==> config.mk <==
export PLATFORM = asap7
export DESIGN_NAME = number_display_ctrl_flat
export DESIGN_NICKNAME = d
export VERILOG_FILES = /design/src/rtl/number_display_ctrl_pkg.sv /design/src/rtl/number_display_ctrl_if.sv /design/src/rtl/number_display_ctrl_seg7_encode.sv /design/src/rtl/number_display_ctrl.sv /design/src/flat_wrapper.sv
export SDC_FILE = /design/constraint.sdc
export NUM_CORES = 1
export LEC_CHECK = 0
export BUFFER_PORTS_ARGS = -buffer_cell BUFx2_ASAP7_75t_R
export CAP_MARGIN = 25
export CORE_MARGIN = 1
export CORE_UTILIZATION = 41
export CORNER = TC
export DETAILED_ROUTE_END_ITERATION = 10
export SYNTH_ARGS = -nofsm -noshare
export SYNTH_HDL_FRONTEND = slang
export SYNTH_SLANG_ARGS = --single-unit
export TNS_END_PERCENT = 20
==> constraint.sdc <==
# times in ps, capacitances in fF
create_clock -name clk -period 550 [get_ports clk]
set_input_delay 27.5 -clock clk [delete_from_list [all_inputs] [get_ports clk]]
set_output_delay 27.5 -clock clk [all_outputs]
set_load 2 [all_outputs]
==> src/rtl/number_display_ctrl_pkg.sv <==
// Shared segment constants, FSM state type and the double-dabble helper for number_display_ctrl.
// Segment patterns are {g,f,e,d,c,b,a}, active-low.
package number_display_ctrl_pkg;

    localparam logic [6:0] ZERO  = 7'h40;
    localparam logic [6:0] ONE   = 7'h79;
    localparam logic [6:0] TWO   = 7'h24;
    localparam logic [6:0] THREE = 7'h30;
    localparam logic [6:0] FOUR  = 7'h19;
    localparam logic [6:0] FIVE  = 7'h12;
    localparam logic [6:0] SIX   = 7'h02;
    localparam logic [6:0] SEVEN = 7'h78;
    localparam logic [6:0] EIGHT = 7'h00;
    localparam logic [6:0] NINE  = 7'h10;
    localparam logic [6:0] NONE  = 7'h7F;
    localparam logic [6:0] NEGA  = 7'h3F;

    localparam logic [2:0] LAST_SHIFT = 3'd7;

    typedef enum logic [1:0] {
        IDLE,
        ABS,
        SHIFT,
        ENC
    } state_t;

    // Double-dabble correction: a nibble of 5 or more would exceed 9 after doubling.
    function automatic logic [3:0] bcd_add3(input logic [3:0] nib);
        return (nib >= 4'd5) ? (nib + 4'd3) : nib;
    endfunction

endpackage

==> src/rtl/number_display_ctrl_if.sv <==
// Value/load/ready handshake plus the four registered segment buses of number_display_ctrl.
interface number_display_ctrl_if;
    logic [7:0] value;
    logic       load;
    logic       ready;
    logic [6:0] digits;
    logic [6:0] ten_digits;
    logic [6:0] hun_digits;
    logic [6:0] sign;

    modport master (
        output value, load,
        input  ready, digits, ten_digits, hun_digits, sign
    );

    modport slave (
        input  value, load,
        output ready, digits, ten_digits, hun_digits, sign
    );
endinterface

==> src/rtl/number_display_ctrl_seg7_encode.sv <==
// Combinational BCD digit to active-low seven-segment pattern; anything above 9 shows blank.
module seg7_encode
    import number_display_ctrl_pkg::*;
(
    input  logic [3:0] bcd_i,
    output logic [6:0] seg_o
);

    always_comb begin
        seg_o = NONE;
        case (bcd_i)
            4'd0:    seg_o = ZERO;
            4'd1:    seg_o = ONE;
            4'd2:    seg_o = TWO;
            4'd3:    seg_o = THREE;
            4'd4:    seg_o = FOUR;
            4'd5:    seg_o = FIVE;
            4'd6:    seg_o = SIX;
            4'd7:    seg_o = SEVEN;
            4'd8:    seg_o = EIGHT;
            4'd9:    seg_o = NINE;
            default: seg_o = NONE;
        endcase
    end

endmodule

==> src/rtl/number_display_ctrl.sv <==
// Handshaked 8-bit value -> sign + 3 BCD digits via a 10-cycle double-dabble FSM, registered segments.
// Build option: LEADING_ZERO_BLANK_EN blanks leading zero hundreds/tens digits.
module number_display_ctrl
    import number_display_ctrl_pkg::*;
#(
    parameter bit SIGNED_MODE = 1'b1
) (
    input  logic                 clk,
    input  logic                 n_reset,
    number_display_ctrl_if.slave bus
);

    state_t      state_q, state_d;
    logic [7:0]  value_q, value_d;
    logic        neg_q, neg_d;
    logic [7:0]  mag_q, mag_d;
    logic [11:0] bcd_q, bcd_d;
    logic [2:0]  count_q, count_d;
    logic [6:0]  digits_q, digits_d;
    logic [6:0]  ten_q, ten_d;
    logic [6:0]  hun_q, hun_d;
    logic [6:0]  sign_q, sign_d;

    logic [11:0] bcd_adj;
    logic [6:0]  seg_w [3];

    generate
        for (genvar gi = 0; gi < 3; gi++) begin : g_enc
            seg7_encode u_enc (
                .bcd_i (bcd_q[gi*4 +: 4]),
                .seg_o (seg_w[gi])
            );
            assign bcd_adj[gi*4 +: 4] = bcd_add3(bcd_q[gi*4 +: 4]);
        end
    endgenerate

    always_ff @(posedge clk or negedge n_reset) begin
        if (!n_reset) begin
            state_q  <= IDLE;
            value_q  <= '0;
            neg_q    <= 1'b0;
            mag_q    <= '0;
            bcd_q    <= '0;
            count_q  <= '0;
            digits_q <= ZERO;
            ten_q    <= ZERO;
            hun_q    <= ZERO;
            sign_q   <= NONE;
        end else begin
            state_q  <= state_d;
            value_q  <= value_d;
            neg_q    <= neg_d;
            mag_q    <= mag_d;
            bcd_q    <= bcd_d;
            count_q  <= count_d;
            digits_q <= digits_d;
            ten_q    <= ten_d;
            hun_q    <= hun_d;
            sign_q   <= sign_d;
        end
    end

    always_comb begin
        state_d  = state_q;
        value_d  = value_q;
        neg_d    = neg_q;
        mag_d    = mag_q;
        bcd_d    = bcd_q;
        count_d  = count_q;
        digits_d = digits_q;
        ten_d    = ten_q;
        hun_d    = hun_q;
        sign_d   = sign_q;

        case (state_q)
            IDLE: begin
                if (bus.load) begin
                    value_d = bus.value;
                    state_d = ABS;
                end
            end
            ABS: begin
                // -128 negates to 8'h80, which reads correctly as unsigned 128.
                if (SIGNED_MODE && value_q[7]) begin
                    neg_d = 1'b1;
                    mag_d = ~value_q + 8'd1;
                end else begin
                    neg_d = 1'b0;
                    mag_d = value_q;
                end
                bcd_d   = '0;
                count_d = '0;
                state_d = SHIFT;
            end
            SHIFT: begin
                {bcd_d, mag_d} = {bcd_adj[10:0], mag_q, 1'b0};
                count_d = count_q + 3'd1;
                if (count_q == LAST_SHIFT) begin
                    state_d = ENC;
                end
            end
            ENC: begin
                digits_d = seg_w[0];
                ten_d    = seg_w[1];
                hun_d    = seg_w[2];
`ifdef LEADING_ZERO_BLANK_EN
                if (bcd_q[11:8] == 4'd0) begin
                    hun_d = NONE;
                    if (bcd_q[7:4] == 4'd0) begin
                        ten_d = NONE;
                    end
                end
`endif
                sign_d  = neg_q ? NEGA : NONE;
                state_d = IDLE;
            end
            default: state_d = IDLE;
        endcase
    end

    assign bus.ready      = (state_q == IDLE);
    assign bus.digits     = digits_q;
    assign bus.ten_digits = ten_q;
    assign bus.hun_digits = hun_q;
    assign bus.sign       = sign_q;

endmodule
==> src/flat_wrapper.sv <==
// flat-port wrapper written by rule: the top's interface ports become plain ports
module number_display_ctrl_flat import number_display_ctrl_pkg::*;
#(
    parameter bit SIGNED_MODE = 1'b1
)
  (clk, n_reset, bus_value, bus_load, bus_ready, bus_digits, bus_ten_digits, bus_hun_digits, bus_sign);
  number_display_ctrl_if bus_i ();
  input  logic clk;
  input  logic n_reset;
  input wire logic [$bits(bus_i.value)-1:0] bus_value;
  input wire logic [$bits(bus_i.load)-1:0] bus_load;
  output wire logic [$bits(bus_i.ready)-1:0] bus_ready;
  output wire logic [$bits(bus_i.digits)-1:0] bus_digits;
  output wire logic [$bits(bus_i.ten_digits)-1:0] bus_ten_digits;
  output wire logic [$bits(bus_i.hun_digits)-1:0] bus_hun_digits;
  output wire logic [$bits(bus_i.sign)-1:0] bus_sign;
  assign bus_i.value = bus_value;
  assign bus_i.load = bus_load;
  assign bus_ready = bus_i.ready;
  assign bus_digits = bus_i.digits;
  assign bus_ten_digits = bus_i.ten_digits;
  assign bus_hun_digits = bus_i.hun_digits;
  assign bus_sign = bus_i.sign;
  number_display_ctrl #(.SIGNED_MODE(SIGNED_MODE)) u_core (.clk(clk), .n_reset(n_reset), .bus(bus_i));
endmodule
After elaboration in Yosys (flattened, before gate mapping)
Memories as Yosys holds them, arrays and structs flattened. A register that Yosys moved wholly into a read port is not among the register bits.
Cells that the tools add are included.
- add/subtract/negate cells: 5
- $lt $le $gt $ge: 3
- equal/unequal tests: 6
- mux-type cells: 12
- bitwise logic cells: 1
- reductions and logical operators: 7
- operator list (kind ; count):
    12-bit one-hot mux with 2 select lines ; 1
    8-bit one-hot mux with 2 select lines ; 1
    4-bit by 3-bit greater-or-equal comparator with 1-bit output, second input constant ; 3
    4-bit by 2-bit adder with 4-bit output, second input constant ; 2
    8-bit by 1-bit adder with 8-bit output, second input constant ; 1
    4-bit 2-to-1 mux ; 2
    8-bit 2-to-1 mux ; 1
    8-bit NOT ; 1
    2-bit one-hot mux with 4 select lines ; 1
    7-bit 2-to-1 mux ; 1
    3-bit one-hot mux with 2 select lines ; 1
    2-bit equality test, second input constant ; 2
    2-bit 2-to-1 mux ; 2
    2-bit AND reduction ; 2
    3-bit by 1-bit adder with 3-bit output, second input constant ; 1
    3-bit by 2-bit adder with 3-bit output, second input constant ; 1
    3-bit equality test, second input constant ; 1
    1-bit logical NOT ; 3
    3-bit 2-to-1 mux ; 1
    2-bit by 1-bit equality test with 1-bit output, second input constant ; 1
    2-bit logical NOT ; 1
    2-bit by 1-bit != test with 1-bit output, second input constant ; 1
    2-bit != test, second input constant ; 1
    2-bit nonzero test ; 1
    1-bit 2-to-1 mux ; 1
- register bits after elaboration: 41
- memory bits (read-only): 336
- input bits: 11
- output and inout port bits: 29
- logic and storage cells: 44
- memories kept: 3
- memories (memory ; depth ; bits a word ; rd ports ; clocked after memory_dff ; write ports ; line ; text):
    (name not given) ; 16 ; 7 ; 1 ; 1 ; 0 ; number_display_ctrl_seg7_encode.sv:11 ; case (bcd_i)
    (name not given) ; 16 ; 7 ; 1 ; 1 ; 0 ; number_display_ctrl_seg7_encode.sv:11 ;
    (name not given) ; 16 ; 7 ; 1 ; 1 ; 0 ; number_display_ctrl_seg7_encode.sv:11 ;

Longest topological paths before layout
- depth in word-level cells: 4
- mapped depth: 6
- mapped depth without buffers: 4

By module
From an unflattened synthesis, not the netlist that was laid out.
- cell total of the unflattened synthesis: 395
- area total of the unflattened synthesis: 51.934 um2
- by module, submodules not included (module ; times used ; cells an instance ; area each (um2) ; seq. area each (um2)):
    number_display_ctrl ; 1 ; 324 ; 44.863 ; 21.228
    seg7_encode (u_core.g_enc[0].u_enc ...) ; 2 ; 23 ; 2.100 ; 0.000
    seg7_encode (u_core.g_enc[1].u_enc) ; 1 ; 25 ; 2.872 ; 0.000

Least setup slack after synthesis
No wires, ideal clock.
- path kind: register to register
- start point: register u_core.state_q[1]
- end point: register u_core.digits_q[2] (netlist: u_core.bus.digits[2])
- setup time: 26.9 ps
- arrival: 188.0 ps
- required time: 523.1 ps
- setup slack: 335.1 ps
- stages on the path, launching flop included: 7
- clock period less this slack: 214.9 ps
- cells stage by stage: DFFASRHQNx1 BUFx6f OR2x2 BUFx3 BUFx6f OR3x1 OAI21x1
- longest elaborated chain between the ends: 1
- ends and longest elaborated chain (element ; line ; text):
    from (decl) ; number_display_ctrl.sv:13 ; state_t state_q, state_d;
    from (signal assigned) ; number_display_ctrl.sv:50 ; state_q <= state_d;
    2-bit equality test ; number_display_ctrl.sv:75 ; case (state_q)
    to (decl) ; number_display_ctrl.sv:19 ; logic [6:0] digits_q, digits_d;
No other way between the ends.
A chain may end at the register's enable or synchronous reset.

Final worst setup path
- start point: register u_core.state_q[1]
- end point: register u_core.bcd_q[10]
- longest elaborated chain between the ends: 2
- elaborated cells on any way between the ends: 4
- classes of those cells: eq/ne: 2; mux: 1; reduce/logical: 1
- ends and longest elaborated chain (element ; line ; text):
    2-bit equality test or 2-bit by 1-bit equality test with 1-bit output (tied branches) ; number_display_ctrl.sv:75 ;
    12-bit one-hot mux with 2 select lines or 2-bit nonzero test (tied branches) ; - ;
    to (signal assigned) ; number_display_ctrl.sv:43 ; bcd_q <= '0;
    to (signal assigned) ; number_display_ctrl.sv:54 ; bcd_q <= bcd_d;
    to (decl) ; number_display_ctrl.sv:17 ; logic [11:0] bcd_q, bcd_d;
Parallel ways exist; a longest one is shown, timed or not.

==> results.md <==
* Status: finished, final reports clean
* Ys async rst share at 100.0%
* Relative slew margins at between 30% and 40%
* Worst-Skew Late Latency at slightly below 60 ps
* Via count at 3,509
* CTS Buffer Depth at 2
* Syn avg cell area at 0.1363 sq um
* Starting Density at roughly two fifths
* Worst r2r src: u_core.state_q[1]
* CP Capture Type: flop
* Post-synth top cells: DFFASRHQNx1 (56), INVx1 (48), AO21x1 (46), OA21x2 (22), BUFx2 (21)
* DR vias/cell at about 6.5
* First-pass DRT Iterations at 3
* Core Region at about 120 sq um
* Switching Fraction at around two fifths
* FMAX at about 2700 MHz
* CTS tree: done
* Synth Cell Area at 51.38 sq um
* Sequential share of power at ~40%
* Chip height at 13.19 um
* R2R depth at 3
* Core Rows at 41
* Combinational Power Share at 51.6%
* Remaining antenna violation count after routing at 0
* CP max stage delay at roughly 150 ps
* Setup CP Type: flop to flop
* Least-Margin Pin Slew at around 210 ps
* Cell Int Power at roughly 0.45 mW
* Peak VDD IR at between 4 and 5 mV
* DP Worst Slack at about 180 ps
* Multi-input logic area at between 20 and 25 sq um
* DPL Wire Length at about 580 um
* Cell Count, Final, Fillers Out at ~540
* Largest net degree at the start of global routing at 40
* Fill count at about 690
* Seq/Total Area, Yosys at 41.32%
* Worst setup startpoint: u_core.state_q[1]
* Ant diodes at 0
* Period minus WS final at ~370 ps
* Crit path cell chain: INVx1 > OA211x2 > OAI22x1
* Mapped Cells at between 300 and 400
* Reg2Reg Setup Slack at between 150 and 200 ps
* Post-CTS setup buffers at 0
* Final WL at between 800 and 900 um
* TritonCTS buffer count at 5
* Sw Pwr at 0.3189 mW
* Req. time, crit path at 589 ps
* Tot GR Track Use at ~6.3%
* Share of cells above drive strength 1 at roughly 30%
* Most frequent cell after synthesis: DFFASRHQNx1
* PD cells at ~13,000 nW/um^2
* Arr. time, crit path at between 400 and 500 ps
* Setup violators final at 0
* Setup crit start kind: flop
* Clock share of power at approximately 8.6%
* Yosys warning total at 1
* First DRT Iteration DRCs at ~140
* DR DRC count at 0
* Worst hold path cell count at 4
* I/O pin cnt at 40
* Finished Core Util at 46.86%
* Leak Pwr at 36.21 nW
* Ys flop type: DFFASRHQNx1
* Cell variety after synth at 39
* Die footprint at ~170 sq um
* First-pass GRT wire length at approximately 1500 um
* I/O Buffers at 33
* Worst hold margin at 2.913 ps
* Vias in the first global route at 3,156
* Hold Fails Final Rpt at 0
* H-Tree Depth at 2
* Clock Skew at approximately 3.6 ps
* Post-route setup slack at approximately 180 ps
* Critical path peak fanout at 25
* Max-cap violations at 0
* GP Congestion at approximately 0.5
* Grt ovf at 0
* Fin crit share at 68.09%
* Die Wd at between 10 and 15 um
* Routed length per instance at approximately 1.6 um
* Reg area at between 20 and 25 sq um
* Slew Limit Fails at 0
* Worst r2r dst: u_core.bcd_q[10]
* Critical-path cell with the highest stage delay: DFFASRHQNx1
* Setup crit end: u_core.bcd_q[10]
* Hold Crit Class: input port to flop
* CTS clk-pin slew, worst paths at roughly 29 ps
* Placed Cells incl. Taps at between 500 and 600
* Synth-to-layout area growth at 12.32%
* Unrepaired setup endpoints after global routing: false
* Cell taking the most area after synthesis: DFFASRHQNx1
* Sink Count at 56
* Synth top area share at 41.32%
* Setup TNS at 0 ps
* Root Buffer: BUFx4
* #FFs+latches synth at 56
* Final nets at 471
* Synth area leaders: DFFASRHQNx1 (41%), AO21x1 (7.8%), OA21x2 (4.4%)
[area by class of cell]
type                       count  area share [%]
clock buffer                   7           1.491
inverter                      49           3.739
multi-input combinational    233           42.40
sequential                    56           36.79
tap                           82           4.144
tie                           62           4.699
timing repair buffer          53           6.746
[through the flow]
step	power, mW	area (sq um)
global placement	0.7018	55.54
CTS	0.7720	57.56
global route	0.8051	57.71
floorplan	0.6754	54.05
detailed placement	0.7057	55.54
finish	0.7684	57.71
[worst max-delay path, delay by kind of cell (launching register included)]
kind	cells	cell delay, ps
flip-flops	1	146
buffers and inverters	1	111
AO/OA/AOI/OAI	2	96
[power by group through the flow]
| stage | Sequential (mW) | Clock, mW | Combinational [mW] |
|---|---|---|---|
| floorplan | 0.250 | 0 | 0.425 |
| global placement | 0.310 | 0 | 0.392 |
| detailed placement | 0.311 | 0 | 0.395 |
| CTS | 0.307 | 0.0679 | 0.398 |
| global route | 0.314 | 0.0712 | 0.420 |
| finish | 0.306 | 0.0661 | 0.396 |
[registers in the layout, summed over array words and instances (netlist names)]
signal and count:
u_core.bcd_q 12, u_core.bus.digits 7, u_core.bus.hun_digits 7, u_core.bus.sign 1
u_core.bus.ten_digits 7, u_core.count_q 3, u_core.mag_q 8, u_core.neg_q 1
u_core.state_q 2, u_core.value_q 8
[per-layer routing]
layer / global-route usage, % / wire [um] / vias to the layer above
M2: 15.85 / 382 / 1962
M6: 0 / 0 / 0
M1: - / - / 1366
M7: 0 / 0 / -
M5: 2.085 / 28 / 0
M3: 11.76 / 416 / 154
M4: 1.492 / 53 / 27
[cell usage in the layout, fill, tap and decap left out, drive strengths merged, types with 2 or more instances in the layout]
| cell type | Yosys | layout |
|---|---|---|
| TIEHI | 1 | 62 |
| BUF | 38 | 60 |
| DFFASRHQN | 56 | 56 |
| INV | 49 | 49 |
| AO21 | 48 | 48 |
| OA21 | 22 | 22 |
| NOR2 | 18 | 18 |
| AOI21 | 17 | 17 |
| NAND2 | 15 | 15 |
| AND2 | 14 | 14 |
| OR3 | 12 | 12 |
| OA211 | 11 | 11 |
| OAI21 | 11 | 11 |
| AND3 | 11 | 11 |
| OR2 | 10 | 10 |
| AO32 | 8 | 8 |
| AND4 | 6 | 6 |
| AO221 | 5 | 5 |
| XNOR2 | 5 | 5 |
| XOR2 | 4 | 4 |
| NAND3 | 3 | 3 |
| OA31 | 3 | 3 |
| AO22 | 3 | 3 |
| AOI221 | 2 | 2 |
| OR4 | 2 | 2 |
[logic make-up (layout without fill, tap and decap cells)]
logic type,after synthesis,after routing,synth area share (%)
compound gates,133,133,28.43
xor+xnor,9,9,2.866
buf+inv,87,109,10.98
flops,56,56,41.32
other cells,1,62,0.08513
simple gates,91,91,16.32
[worst min-delay path by stage]
stage            startpoint                    to
4_1_cts        bus_value[6]     u_core.value_q[6]
3_3_place_gp   bus_value[6]     u_core.value_q[6]
5_1_grt            bus_load     u_core.state_q[0]
6_report           bus_load     u_core.state_q[0]
2_1_floorplan       n_reset  u_core.bus.digits[6]
3_5_place_dp   bus_value[1]     u_core.value_q[1]
[repair_timing]
action                                 4_1_cts  5_1_grt
setup endpoints to repair                    0        0
resized for setup                            0        0
hold buffers                                16        2
endpoints found under the hold margin        9        2
No activity file was read; power rests on OpenSTA's default activity.
